--- config.mk ---
export PLATFORM = ihp-sg13g2
export DESIGN_NAME = vga_cfg_sequencer
export DESIGN_NICKNAME = d
export VERILOG_FILES = /design/src/rtl/vga_cfg_sequencer.sv
export SDC_FILE = /design/constraint.sdc
export NUM_CORES = 1
export LEC_CHECK = 0
export ABC_AREA = 1
export BUFFER_PORTS_ARGS = -buffer_cell sg13g2_buf_4
export CAP_MARGIN = 20
export CORE_MARGIN = 24
export CORE_UTILIZATION = 45
export CTS_CLUSTER_DIAMETER = 120
export DETAILED_ROUTE_END_ITERATION = 7
export HOLD_SLACK_MARGIN = 0.12
export PLACE_DENSITY = 0.66
export SYNTH_ARGS = -nofsm -noshare
export SYNTH_HDL_FRONTEND = slang
export SYNTH_SLANG_ARGS = --single-unit
--- constraint.sdc ---
create_clock -name clk -period 3.3 [get_ports clk]
set_input_delay 0.495 -clock clk [delete_from_list [all_inputs] [get_ports clk]]
set_output_delay 0.495 -clock clk [all_outputs]
set_load 0.02 [all_outputs]
--- src/rtl/vga_cfg_sequencer.sv ---
// vga_cfg_sequencer: walks a fixed 8-entry VGA timing table onto the c_* config
// port and, between table runs, forwards single host writes onto that port.
module vga_cfg_sequencer #(
    parameter int CONFIG_WIDTH = 4,
    parameter int H_LEFT       = 1,
    parameter int V_LEFT       = 2,
    parameter int H_RIGHT      = 7,
    parameter int V_RIGHT      = 8,
    parameter int H_SYNC       = 1,
    parameter int V_SYNC       = 0,
    parameter int H_MAX        = 10,
    parameter int V_MAX        = 12,
    parameter int TIMEOUT      = 15
) (
    input  logic                    clk,
    input  logic                    rst,
    input  logic                    start,
    input  logic                    host_valid,
    input  logic [CONFIG_WIDTH-1:0] host_addr,
    input  logic [CONFIG_WIDTH-1:0] host_data,
    output logic                    host_ready,
    output logic                    c_valid,
    output logic [CONFIG_WIDTH-1:0] c_addr,
    output logic [CONFIG_WIDTH-1:0] c_data,
    input  logic                    c_ready,
    output logic                    busy,
    output logic                    done,
    output logic                    error
);

    typedef enum logic [2:0] {S_IDLE, S_SEQ, S_HOST, S_DONE, S_ERR} state_t;

    state_t                  state_q, ret_q;
    logic [2:0]              idx_q, idx_d;
    logic [7:0]              stall_q, stall_d;
    logic                    c_valid_q, busy_q, done_q, error_q;
    logic [CONFIG_WIDTH-1:0] c_addr_q, c_data_q;
    logic                    xfer, timed_out, quiet;

    // Timing table, indexed by config address.
    function automatic logic [CONFIG_WIDTH-1:0] tbl(input logic [2:0] i);
        case (i)
            3'd0:    tbl = CONFIG_WIDTH'(H_LEFT);
            3'd1:    tbl = CONFIG_WIDTH'(V_LEFT);
            3'd2:    tbl = CONFIG_WIDTH'(H_RIGHT);
            3'd3:    tbl = CONFIG_WIDTH'(V_RIGHT);
            3'd4:    tbl = CONFIG_WIDTH'(H_SYNC);
            3'd5:    tbl = CONFIG_WIDTH'(V_SYNC);
            3'd6:    tbl = CONFIG_WIDTH'(H_MAX);
            default: tbl = CONFIG_WIDTH'(V_MAX);
        endcase
    endfunction

    // Handshake, stall bookkeeping and the host accept window.
    always_comb begin
        xfer       = c_valid_q & c_ready;
        timed_out  = (TIMEOUT != 0) && (stall_q == 8'(TIMEOUT));
        idx_d      = idx_q + 3'd1;
        // Saturate so a disabled timeout never wraps the counter.
        stall_d    = (c_valid_q && !c_ready && stall_q != 8'hFF) ? stall_q + 8'd1 : stall_q;
        quiet      = (state_q == S_IDLE) || (state_q == S_DONE) || (state_q == S_ERR);
        host_ready = quiet & ~start;
    end

    // Sequencer FSM with registered port outputs.
    always_ff @(posedge clk) begin
        if (rst) begin
            state_q   <= S_IDLE;
            ret_q     <= S_IDLE;
            idx_q     <= 3'd0;
            stall_q   <= 8'd0;
            c_valid_q <= 1'b0;
            c_addr_q  <= '0;
            c_data_q  <= '0;
            busy_q    <= 1'b0;
            done_q    <= 1'b0;
            error_q   <= 1'b0;
        end else begin
            case (state_q)
                S_IDLE, S_DONE, S_ERR: begin
                    if (start) begin
                        state_q   <= S_SEQ;
                        idx_q     <= 3'd0;
                        stall_q   <= 8'd0;
                        c_valid_q <= 1'b1;
                        c_addr_q  <= '0;
                        c_data_q  <= tbl(3'd0);
                        busy_q    <= 1'b1;
                        done_q    <= 1'b0;
                        error_q   <= 1'b0;
                    end else if (host_valid) begin
                        // done/error levels survive a host write.
                        ret_q     <= state_q;
                        state_q   <= S_HOST;
                        stall_q   <= 8'd0;
                        c_valid_q <= 1'b1;
                        c_addr_q  <= host_addr;
                        c_data_q  <= host_data;
                        busy_q    <= 1'b1;
                    end
                end
                S_SEQ: begin
                    if (xfer) begin
                        stall_q <= 8'd0;
                        if (idx_q == 3'd7) begin
                            state_q   <= S_DONE;
                            c_valid_q <= 1'b0;
                            busy_q    <= 1'b0;
                            done_q    <= 1'b1;
                        end else begin
                            // Next entry goes out back-to-back, c_valid stays high.
                            idx_q    <= idx_d;
                            c_addr_q <= CONFIG_WIDTH'(idx_d);
                            c_data_q <= tbl(idx_d);
                        end
                    end else if (timed_out) begin
                        state_q   <= S_ERR;
                        c_valid_q <= 1'b0;
                        busy_q    <= 1'b0;
                        done_q    <= 1'b0;
                        error_q   <= 1'b1;
                    end else begin
                        stall_q <= stall_d;
                    end
                end
                S_HOST: begin
                    if (xfer) begin
                        state_q   <= ret_q;
                        stall_q   <= 8'd0;
                        c_valid_q <= 1'b0;
                        busy_q    <= 1'b0;
                    end else if (timed_out) begin
                        state_q   <= S_ERR;
                        c_valid_q <= 1'b0;
                        busy_q    <= 1'b0;
                        done_q    <= 1'b0;
                        error_q   <= 1'b1;
                    end else begin
                        stall_q <= stall_d;
                    end
                end
                default: state_q <= S_IDLE;
            endcase
        end
    end

    assign c_valid = c_valid_q;
    assign c_addr  = c_addr_q;
    assign c_data  = c_data_q;
    assign busy    = busy_q;
    assign done    = done_q;
    assign error   = error_q;

endmodule
## Yosys cells after proc, flatten, opt, wreduce, memory -nomap -nowiden

Cells that the tools add are included.

| storage, ports and cells | value |
|---|---|
| register bits after elaboration | 29 |
| bits in latches | 0 |
| memory bits (writable) | 0 |
| memory bits (read-only) | 0 |
| word-level logic and storage cells | 107 |
| memories | 0 |

| operators by class | value |
|---|---|
| add/subtract/negate cells | 2 |
| multiply operators | 0 |
| div/mod/pow operators | 0 |
| $lt $le $gt $ge | 0 |
| eq/ne operators | 23 |
| shift-type cells | 0 |
| mux-type cells | 48 |
| bitwise gates (word level) | 3 |
| reduce and logical (&&, ||, !) cells | 21 |

Operators by type and width:

| operator | count |
|---|---|
| $mux 8 | 5 |
| $mux 4 | 8 |
| $mux 3 | 9 |
| $pmux 4 s6 | 1 |
| $reduce_and 4->1 | 5 |
| $mux 1 | 16 |
| $pmux 4 s2 | 2 |
| $pmux 8 s2 | 1 |
| $eq 3x3->1 const B | 5 |
| $eq 3x2->1 const B | 4 |
| $ne 2x2->1 const B | 5 |
| $ne 3x3->1 const B | 3 |
| $pmux 1 s3 | 3 |
| $pmux 3 s3 | 1 |
| $add 8x1->8 const B | 1 |
| $eq 8x4->1 const B | 1 |
| $ne 8x8->1 const B | 1 |
| $eq 3x1->1 const B | 2 |
| $logic_not 3->1 | 2 |
| $pmux 3 s2 | 1 |
| $reduce_and 3->1 | 2 |
| $reduce_bool 2->1 | 2 |
| $reduce_or 2->1 | 2 |
| $add 3x1->3 const B | 1 |
| other kinds (11) | 14 |

## Depth between registers and ports, before layout

Gate-level depths: netlist of run 1.

| depth | value |
|---|---|
| word-level depth | 7 |
| gate-level depth with buffers | 12 |
| gate-level depth less buffers | 11 |

## Least setup slack after synthesis of run 1

Ideal clock, no wire load.

| path | value |
|---|---|
| kind | input to register |
| start point | in start |
| end point | reg stall_q[0] |
| arrival | 1.219 ns |
| required time | 3.182 ns |
| path slack | 1.963 ns |
| cell stages on the path | 8 |
| buffers on the path | 1 |
| cells stage by stage | nor2_1 nand2b_1 and2_1 buf_8 nand2_2 inv_2 nor2_1 nor2_1 |

| between the ends | value |
|---|---|
| word-level cells in the longest chain between the ends | 2 |
| elaborated cells between the ends (all ways) | 4 |

Ends and longest elaborated chain:

| item | line | source |
|---|---|---|
| from (decl) | 17 | `input logic start,` |
| $ne 3x3->1 (no line) or $mux 8 (tied branches) | - |  |
| $reduce_and 4->1 (no line) or $pmux 8 s2 (tied branches) | - |  |
| to (signal assigned) | 123 | `stall_q <= stall_d;` |
| to (signal assigned) | 139 | `stall_q <= stall_d;` |
| to (decl) | 35 | `logic [7:0] stall_q, stall_d;` |

Several ways; a longest one is shown, not always the timed one.
A chain may end at the register's enable or synchronous reset.

## Final worst setup path of run 1

| path | value |
|---|---|
| start point | reg state_q[0] |
| end point | reg stall_q[3] |

| between the ends | value |
|---|---|
| word-level cells in the longest chain between the ends | 4 |
| elaborated cells between the ends (all ways) | 13 |

Ends and longest elaborated chain:

| item | line | source |
|---|---|---|
| from (decl) | 33 | `state_t state_q, ret_q;` |
| from (signal assigned) | 128 | `state_q <= ret_q;` |
| $eq 3x2->1, or another cell as far along | 79 | `case (state_q)` |
| $reduce_or 3->1 or $reduce_or 2->1 (tied branches) | - |  |
| $ne 3x3->1 (no line), or another cell as far along | - |  |
| $reduce_and 4->1 (no line) | - |  |

Several ways; a longest one is shown, not always the timed one.

==> results of run 1 <==
[how the worst max path moves through the flow]
stage,startpoint,end,slack [ns],cells past startpoint
floorplan,start,stall_q[0],1.96,8
global placement,state_q[0],stall_q[4],1.69,13
detailed placement,state_q[0],stall_q[3],1.67,13
CTS,state_q[0],stall_q[3],1.64,13
global route,state_q[0],stall_q[3],1.46,13
finish,state_q[0],stall_q[3],1.64,13
[metal layers]
layer | GRT usage | wire length [µm] | vias up
Metal5 | 0 | 0 | -
Metal4 | 0 | 141 | 0
Metal3 | 0.0826 | 2700 | 28
Metal2 | 0.101 | 2640 | 697
Metal1 | - | - | 840
[cell type report]
class | instances | share of cell area
multi-input combinational | 159 | 0.386
clock buffer | 5 | 0.0201
inverter | 28 | 0.0466
timing repair buffer | 31 | 0.112
sequential | 28 | 0.379
tie | 28 | 0.0562
[registers in the layout (all words and copies together), names as in the netlist]
register,cells
c_valid,1
idx_q,3
done,1
state_q,3
c_data,4
stall_q,8
c_addr,4
ret_q,3
error,1
[worst min-delay path: stages, from the launching register on]
cell and delay (ns):
dfrbpq_1 0.19, inv_1 0.03, a21oi_1 0.05
[Yosys cell counts, types with 2 or more instances]
master and n:
a21oi_1 24, a221oi_1 2, a22oi_1 8, buf_1 3, buf_8 2, dfrbpq_1 28
inv_1 23, inv_2 3, inv_4 2, nand2_1 34, nand2_2 6, nand2b_1 4
nand3_1 13, nor2_1 31, nor2b_1 5, nor3_1 7, nor3_2 2, o21ai_1 16
[stage by stage]
step | util | setup WS, ns | power (W) | hold slack [ns] | std cells
final | 0.586 | 1.64 | 0.00110 | 0.297 | 279
after global routing | 0.586 | 1.46 | 0.00116 | 0.319 | 279
after CTS | 0.586 | 1.64 | 0.00110 | 0.300 | 279
after floorplan | - | 1.96 | 0.000864 | 0.266 | 248
after detailed placement | 0.575 | 1.67 | 0.000977 | 0.284 | 274
after global placement | 0.575 | 1.69 | 0.000972 | 0.284 | 274
[cell families after synthesis]
logic type      after synthesis
compound gates               52
buf+inv                      33
flops                        28
other cells                   1
simple gates                107
[where the power goes]
part	switching (W)	total [W]	internal [W]
registers	0.0000375	0.000605	0.000567
logic	0.000226	0.000365	0.000139
clock network	0.0000693	0.000126	0.0000561
total	0.000333	0.00110	0.000763
==> flow_summary.ini, run 1 <==
[status]
status = completed

[worst_setup_path]
critPathSlowestCell = dfrbpq_1
slowest_delay_ns = 0.26
r2r-start = state_q[0]
critPathArrivalTime_ns = 1.74
start_kind = register
critPathTopFamily = buffers and inverters
cp_cell_sequence = inv_2 -> nor3_2 -> buf_1 -> inv_2 -> nand2_2 -> inv_4 -> nand2_2 -> and2_1 -> buf_1 -> nand2_2 -> inv_2 -> nor2_1 -> nor2_1
cp_max_fo = 8
reg2reg_slack_ns = 1.64
crit_buf_inv = 6
rr_worst_depth = 13
critical_path_class = register to register
r2r-end = stall_q[3]
crit_path_end_kind = register
worstPathRequired_ns = 3.37

[clocking]
htree_levels = 2
cts_resized = 0
cts_root_buf = buf_4
clk_pin_slew_ns = 0.05
clock_path_buffers = 2
insertion_delay_ns = 0.20
cts_hold_buf = 0
cts.sink_count = 28
cts_tree = done
cts_setup_buffers = 0
cts_buffers = 5

[floorplan]
die_area_mm2 = 0.0169
nWellTaps = 0
dieWidth_um = 130
die_h_um = 130
core-area_mm2 = 0.00617
row_count = 20
initial_core_util = 0.488
boundaryPins = 26

[worst_hold_path]
holdPathEnd = ret_q[2]
hold_path.startpoint = ret_q[2]
hold_path_class = register to register
min_path_cells = 2

[yosys]
synth_xor_area_frac = 0
synth_comb_area_leader = simple AND/OR/NAND/NOR gates
synthCells = 221
seq_area_frac_synth = 0.455
ys_warn_count = 1
yosysTopAreaCell = dfrbpq_1
synth_top_area_frac = 0.455
synth_mux_area_frac = 0
ys_seq_elements = 28
synth-simple-area-share = 0.295
synth_flop_cell = dfrbpq_1
synth_compound_area_frac = 0.168
ys_top_cells_by_area = dfrbpq_1 (46%), nand2_1 (8.2%), nor2_1 (7.5%)
syn_area_mm2 = 0.00301
avgSynthCellArea_um2 = 13.6
synth.distinct_cells = 26

[timing]
maxSlewViolCount = 0
worst_pin_slew_ns = 0.319
drv_fanout = 0
finalClockSkew_ns = 0.00637
rsz0062_at_grt = no
clock.fmax_ghz = 0.602
hold_viol = 0
slew_headroom = 0.873
setup_viol = 0
period_needed_ns = 1.66
post-route-period-util = 0.503
finalSetupTns_ns = 0

[detailed_routing]
num_vias = 1565
routed_wirelength_um = 5480
postRouteAntennaNets = 0
vias_per_cell = 5.61
wl_per_cell_um = 19.7
drcViolationCount = 0
drt_iter0_drc = 79
dr.pass1.iters = 4

[layout]
antennaDiodeCount = 0
design_area_mm2 = 0.00362
layout.nets = 294
final_common_cell = nand2_1
area_delta_synth_final_pct = 20.1
multiInputGateArea_mm2 = 0.00140
drive_gt1_frac = 0.161
n_fill_cell = 368
mostFrequentLayoutCells = nand2_1 (34), nor2_1 (31), buf_4 (30), dfrbpq_1 (28), tiehi (28)
final-seq-area_mm2 = 0.00137

[power_and_ir_drop]
power.leakage_nw = 171
ir_drop_v = 0.00240
cellPowerDensity_mw_per_mm2 = 303

[grt]
grt_pass1_vias = 1633
grt.total_usage = 0.0454
grt_pass1_wl_um = 9030
gr-total-overflow = 0
grt_max_degree = 9
grt_antenna_before_repair = 0

[flow_run]
drv_cap = 0

[placed_design]
placed_area_mm2 = 0.00355
hpwl_um = 4400
portBuffers = 25
place_congestion = 0.496
(Power assumes the default switching activity.)
==> run 2, diff against run 1 <==
ABC_AREA = 0   (was 1)
PLACE_DENSITY = 0.68   (was 0.66)
clock period = 1.5 ns   (was 3.3 ns; I/O delays follow)
==> flow_summary.ini, run 2 <==
[detailed_routing]
postRouteAntennaNets = 0
drcViolationCount = 0
wl_per_cell_um = 20.6
drt_iter0_drc = 164
dr.pass1.iters = 4
vias_per_cell = 5.88
num_vias = 1705
routed_wirelength_um = 5990

[floorplan]
die_h_um = 135
dieWidth_um = 135
row_count = 22
initial_core_util = 0.472
core-area_mm2 = 0.00722
die_area_mm2 = 0.0182
boundaryPins = 26
nWellTaps = 0

[clocking]
cts_resized = 0
cts_tree = done
cts_buffers = 5
cts_root_buf = buf_4
insertion_delay_ns = 0.20
cts.sink_count = 28
htree_levels = 2
clk_pin_slew_ns = 0.05
clock_path_buffers = 2
cts_setup_buffers = 0
cts_hold_buf = 0

[layout]
final_cells = 290
antennaDiodeCount = 0
final_common_cell = buf_4
top_register = stall_q
largest_reg_flops = 8
area_delta_synth_final_pct = 15.1
layout.nets = 305
design_area_mm2 = 0.00392
fin_util = 0.543
mostFrequentLayoutCells = buf_4 (30), dfrbpq_1 (28), tiehi (28), a21oi_1 (27), nor3_1 (22)
final-seq-area_mm2 = 0.00137
n_fill_cell = 436
multiInputGateArea_mm2 = 0.00169
drive_gt1_frac = 0.148

[timing]
drv_fanout = 0
slew_headroom = 0.905
clock.fmax_ghz = 0.746
rsz0062_at_grt = no
setup_slack_ns = 0.160
finalClockSkew_ns = 0.00177
setup_viol = 0
finalSetupTns_ns = 0
post-route-period-util = 0.893
hold_viol = 0
maxSlewViolCount = 0
period_needed_ns = 1.34
worst_pin_slew_ns = 0.237

[yosys]
syn_area_mm2 = 0.00341
synthCells = 231
yosys-top-cells-count = dfrbpq_1 (28), a21oi_1 (27), nor3_1 (22), nand2_1 (16)
yosysTopAreaCell = dfrbpq_1
seq_area_frac_synth = 0.402
ys_seq_elements = 28
synth.distinct_cells = 35
synth_flop_cell = dfrbpq_1
ys_warn_count = 1
avgSynthCellArea_um2 = 14.8
synth_most_common_cell = dfrbpq_1
ys_top_cells_by_area = dfrbpq_1 (40%), a21oi_1 (7.2%), nor3_1 (5.9%)
synth_top_area_frac = 0.402

[worst_setup_path]
start_kind = register
r2r-start = state_q[0]
critical_path_class = register to output pin
critPathArrivalTime_ns = 1.12
cp_max_fo = 6
rr_worst_depth = 6
r2r-end = stall_q[3]
crit_path_end_kind = output pin
worstPathRequired_ns = 1.27
reg2reg_slack_ns = 0.20

[worst_hold_path]
min_path_cells = 3
hold_path.startpoint = host_addr[3]
hold_path_class = input pin to register
holdPathEnd = c_addr[3]

[power_and_ir_drop]
p_sw_w = 0.000401
cellPowerDensity_mw_per_mm2 = 455
ir_drop_v = 0.00370
power.internal_w = 0.00138
combPwrFrac = 0.227
seq_power_share = 0.621
switching_share = 0.225
clkPwrFrac = 0.152
power.leakage_nw = 218

[placed_design]
place_congestion = 0.479
hpwl_um = 4850
dpl_worst_slack_ns = 0.225
placed_area_mm2 = 0.00385
place_inst = 285
portBuffers = 25

[grt]
grt_pass1_wl_um = 9790
grt_pass1_vias = 1696
grt_max_degree = 9
gr-total-overflow = 0
grt_antenna_before_repair = 0
grt.total_usage = 0.0470

[flow_run]
drv_cap = 0

[status]
status = completed
-- run 2: cell count changes after synthesis, moves of 6 or more --
cell | before | now
o21ai_1 | 16 | 6
inv_1 | 23 | 15
nand4_1 | 1 | 11
nor2b_1 | 5 | 11
nor3_1 | 7 | 22
nand3_1 | 13 | 3
nand2_1 | 34 | 16
nor2_1 | 31 | 15
-- run 2: through the flow --
| stage | hold WS (ns) | power (W) |
|---|---|---|
| floorplan | 0.279 | 0.00143 |
| CTS | 0.203 | 0.00180 |
| global placement | 0.290 | 0.00152 |
| detailed placement | 0.292 | 0.00153 |
| global route | 0.196 | 0.00188 |
| finish | 0.213 | 0.00179 |
-- run 2: cell type report --
cell class / instances / area share
inverters: 15 / 0.0208
repair buffers: 44 / 0.128
flip-flops and latches: 28 / 0.350
tie cells: 28 / 0.0518
multi-input cells: 170 / 0.431
clock buffers: 5 / 0.0185
-- run 2: how the worst max path moves through the flow --
| stage | start | to | slack (ns) |
|---|---|---|---|
| final | state_q[1] | host_ready | 0.16 |
| after global routing | state_q[0] | stall_q[5] | 0.05 |
| after CTS | state_q[1] | host_ready | 0.17 |
| after detailed placement | state_q[0] | stall_q[1] | 0.23 |
| after global placement | state_q[0] | stall_q[3] | 0.25 |
| after floorplan | state_q[1] | ret_q[2] | 0.29 |
-- run 2: power groups by stage --
stage	Clock [W]	Combinational [W]	Sequential, W
after floorplan	0	0.000292	0.00114
after global placement	0	0.000401	0.00112
after detailed placement	0	0.000405	0.00112
after CTS	0.000286	0.000407	0.00111
after global routing	0.000313	0.000452	0.00112
final	0.000271	0.000405	0.00111
-- run 2: cell families (layout without fill, tap and decap cells) --
kind of cell | Yosys count | count (layout) | synth area share
AO/OA/AOI/OAI | 53 | 53 | 0.160
XOR/XNOR | 2 | 2 | 0.00852
buffers and inverters | 32 | 64 | 0.0995
flip-flops | 28 | 28 | 0.402
multiplexers | 2 | 2 | 0.0106
other | 1 | 28 | 0.00213
AND/OR/NAND/NOR | 113 | 113 | 0.317
-- run 2: worst max-delay path, stage by stage (launching register included) --
cell,delay (ns)
dfrbpq_1,0.23
buf_1,0.14
nand3b_1,0.16
a21oi_1,0.22
buf_4,0.17
-- run 2: per-layer routing --
| metal | up-vias | wire [µm] | GRT usage |
|---|---|---|---|
| Metal5 | - | 0 | 0 |
| Metal4 | 0 | 69 | 0 |
| Metal3 | 17 | 2640 | 0.0721 |
| Metal2 | 760 | 3280 | 0.122 |
| Metal1 | 928 | - | - |
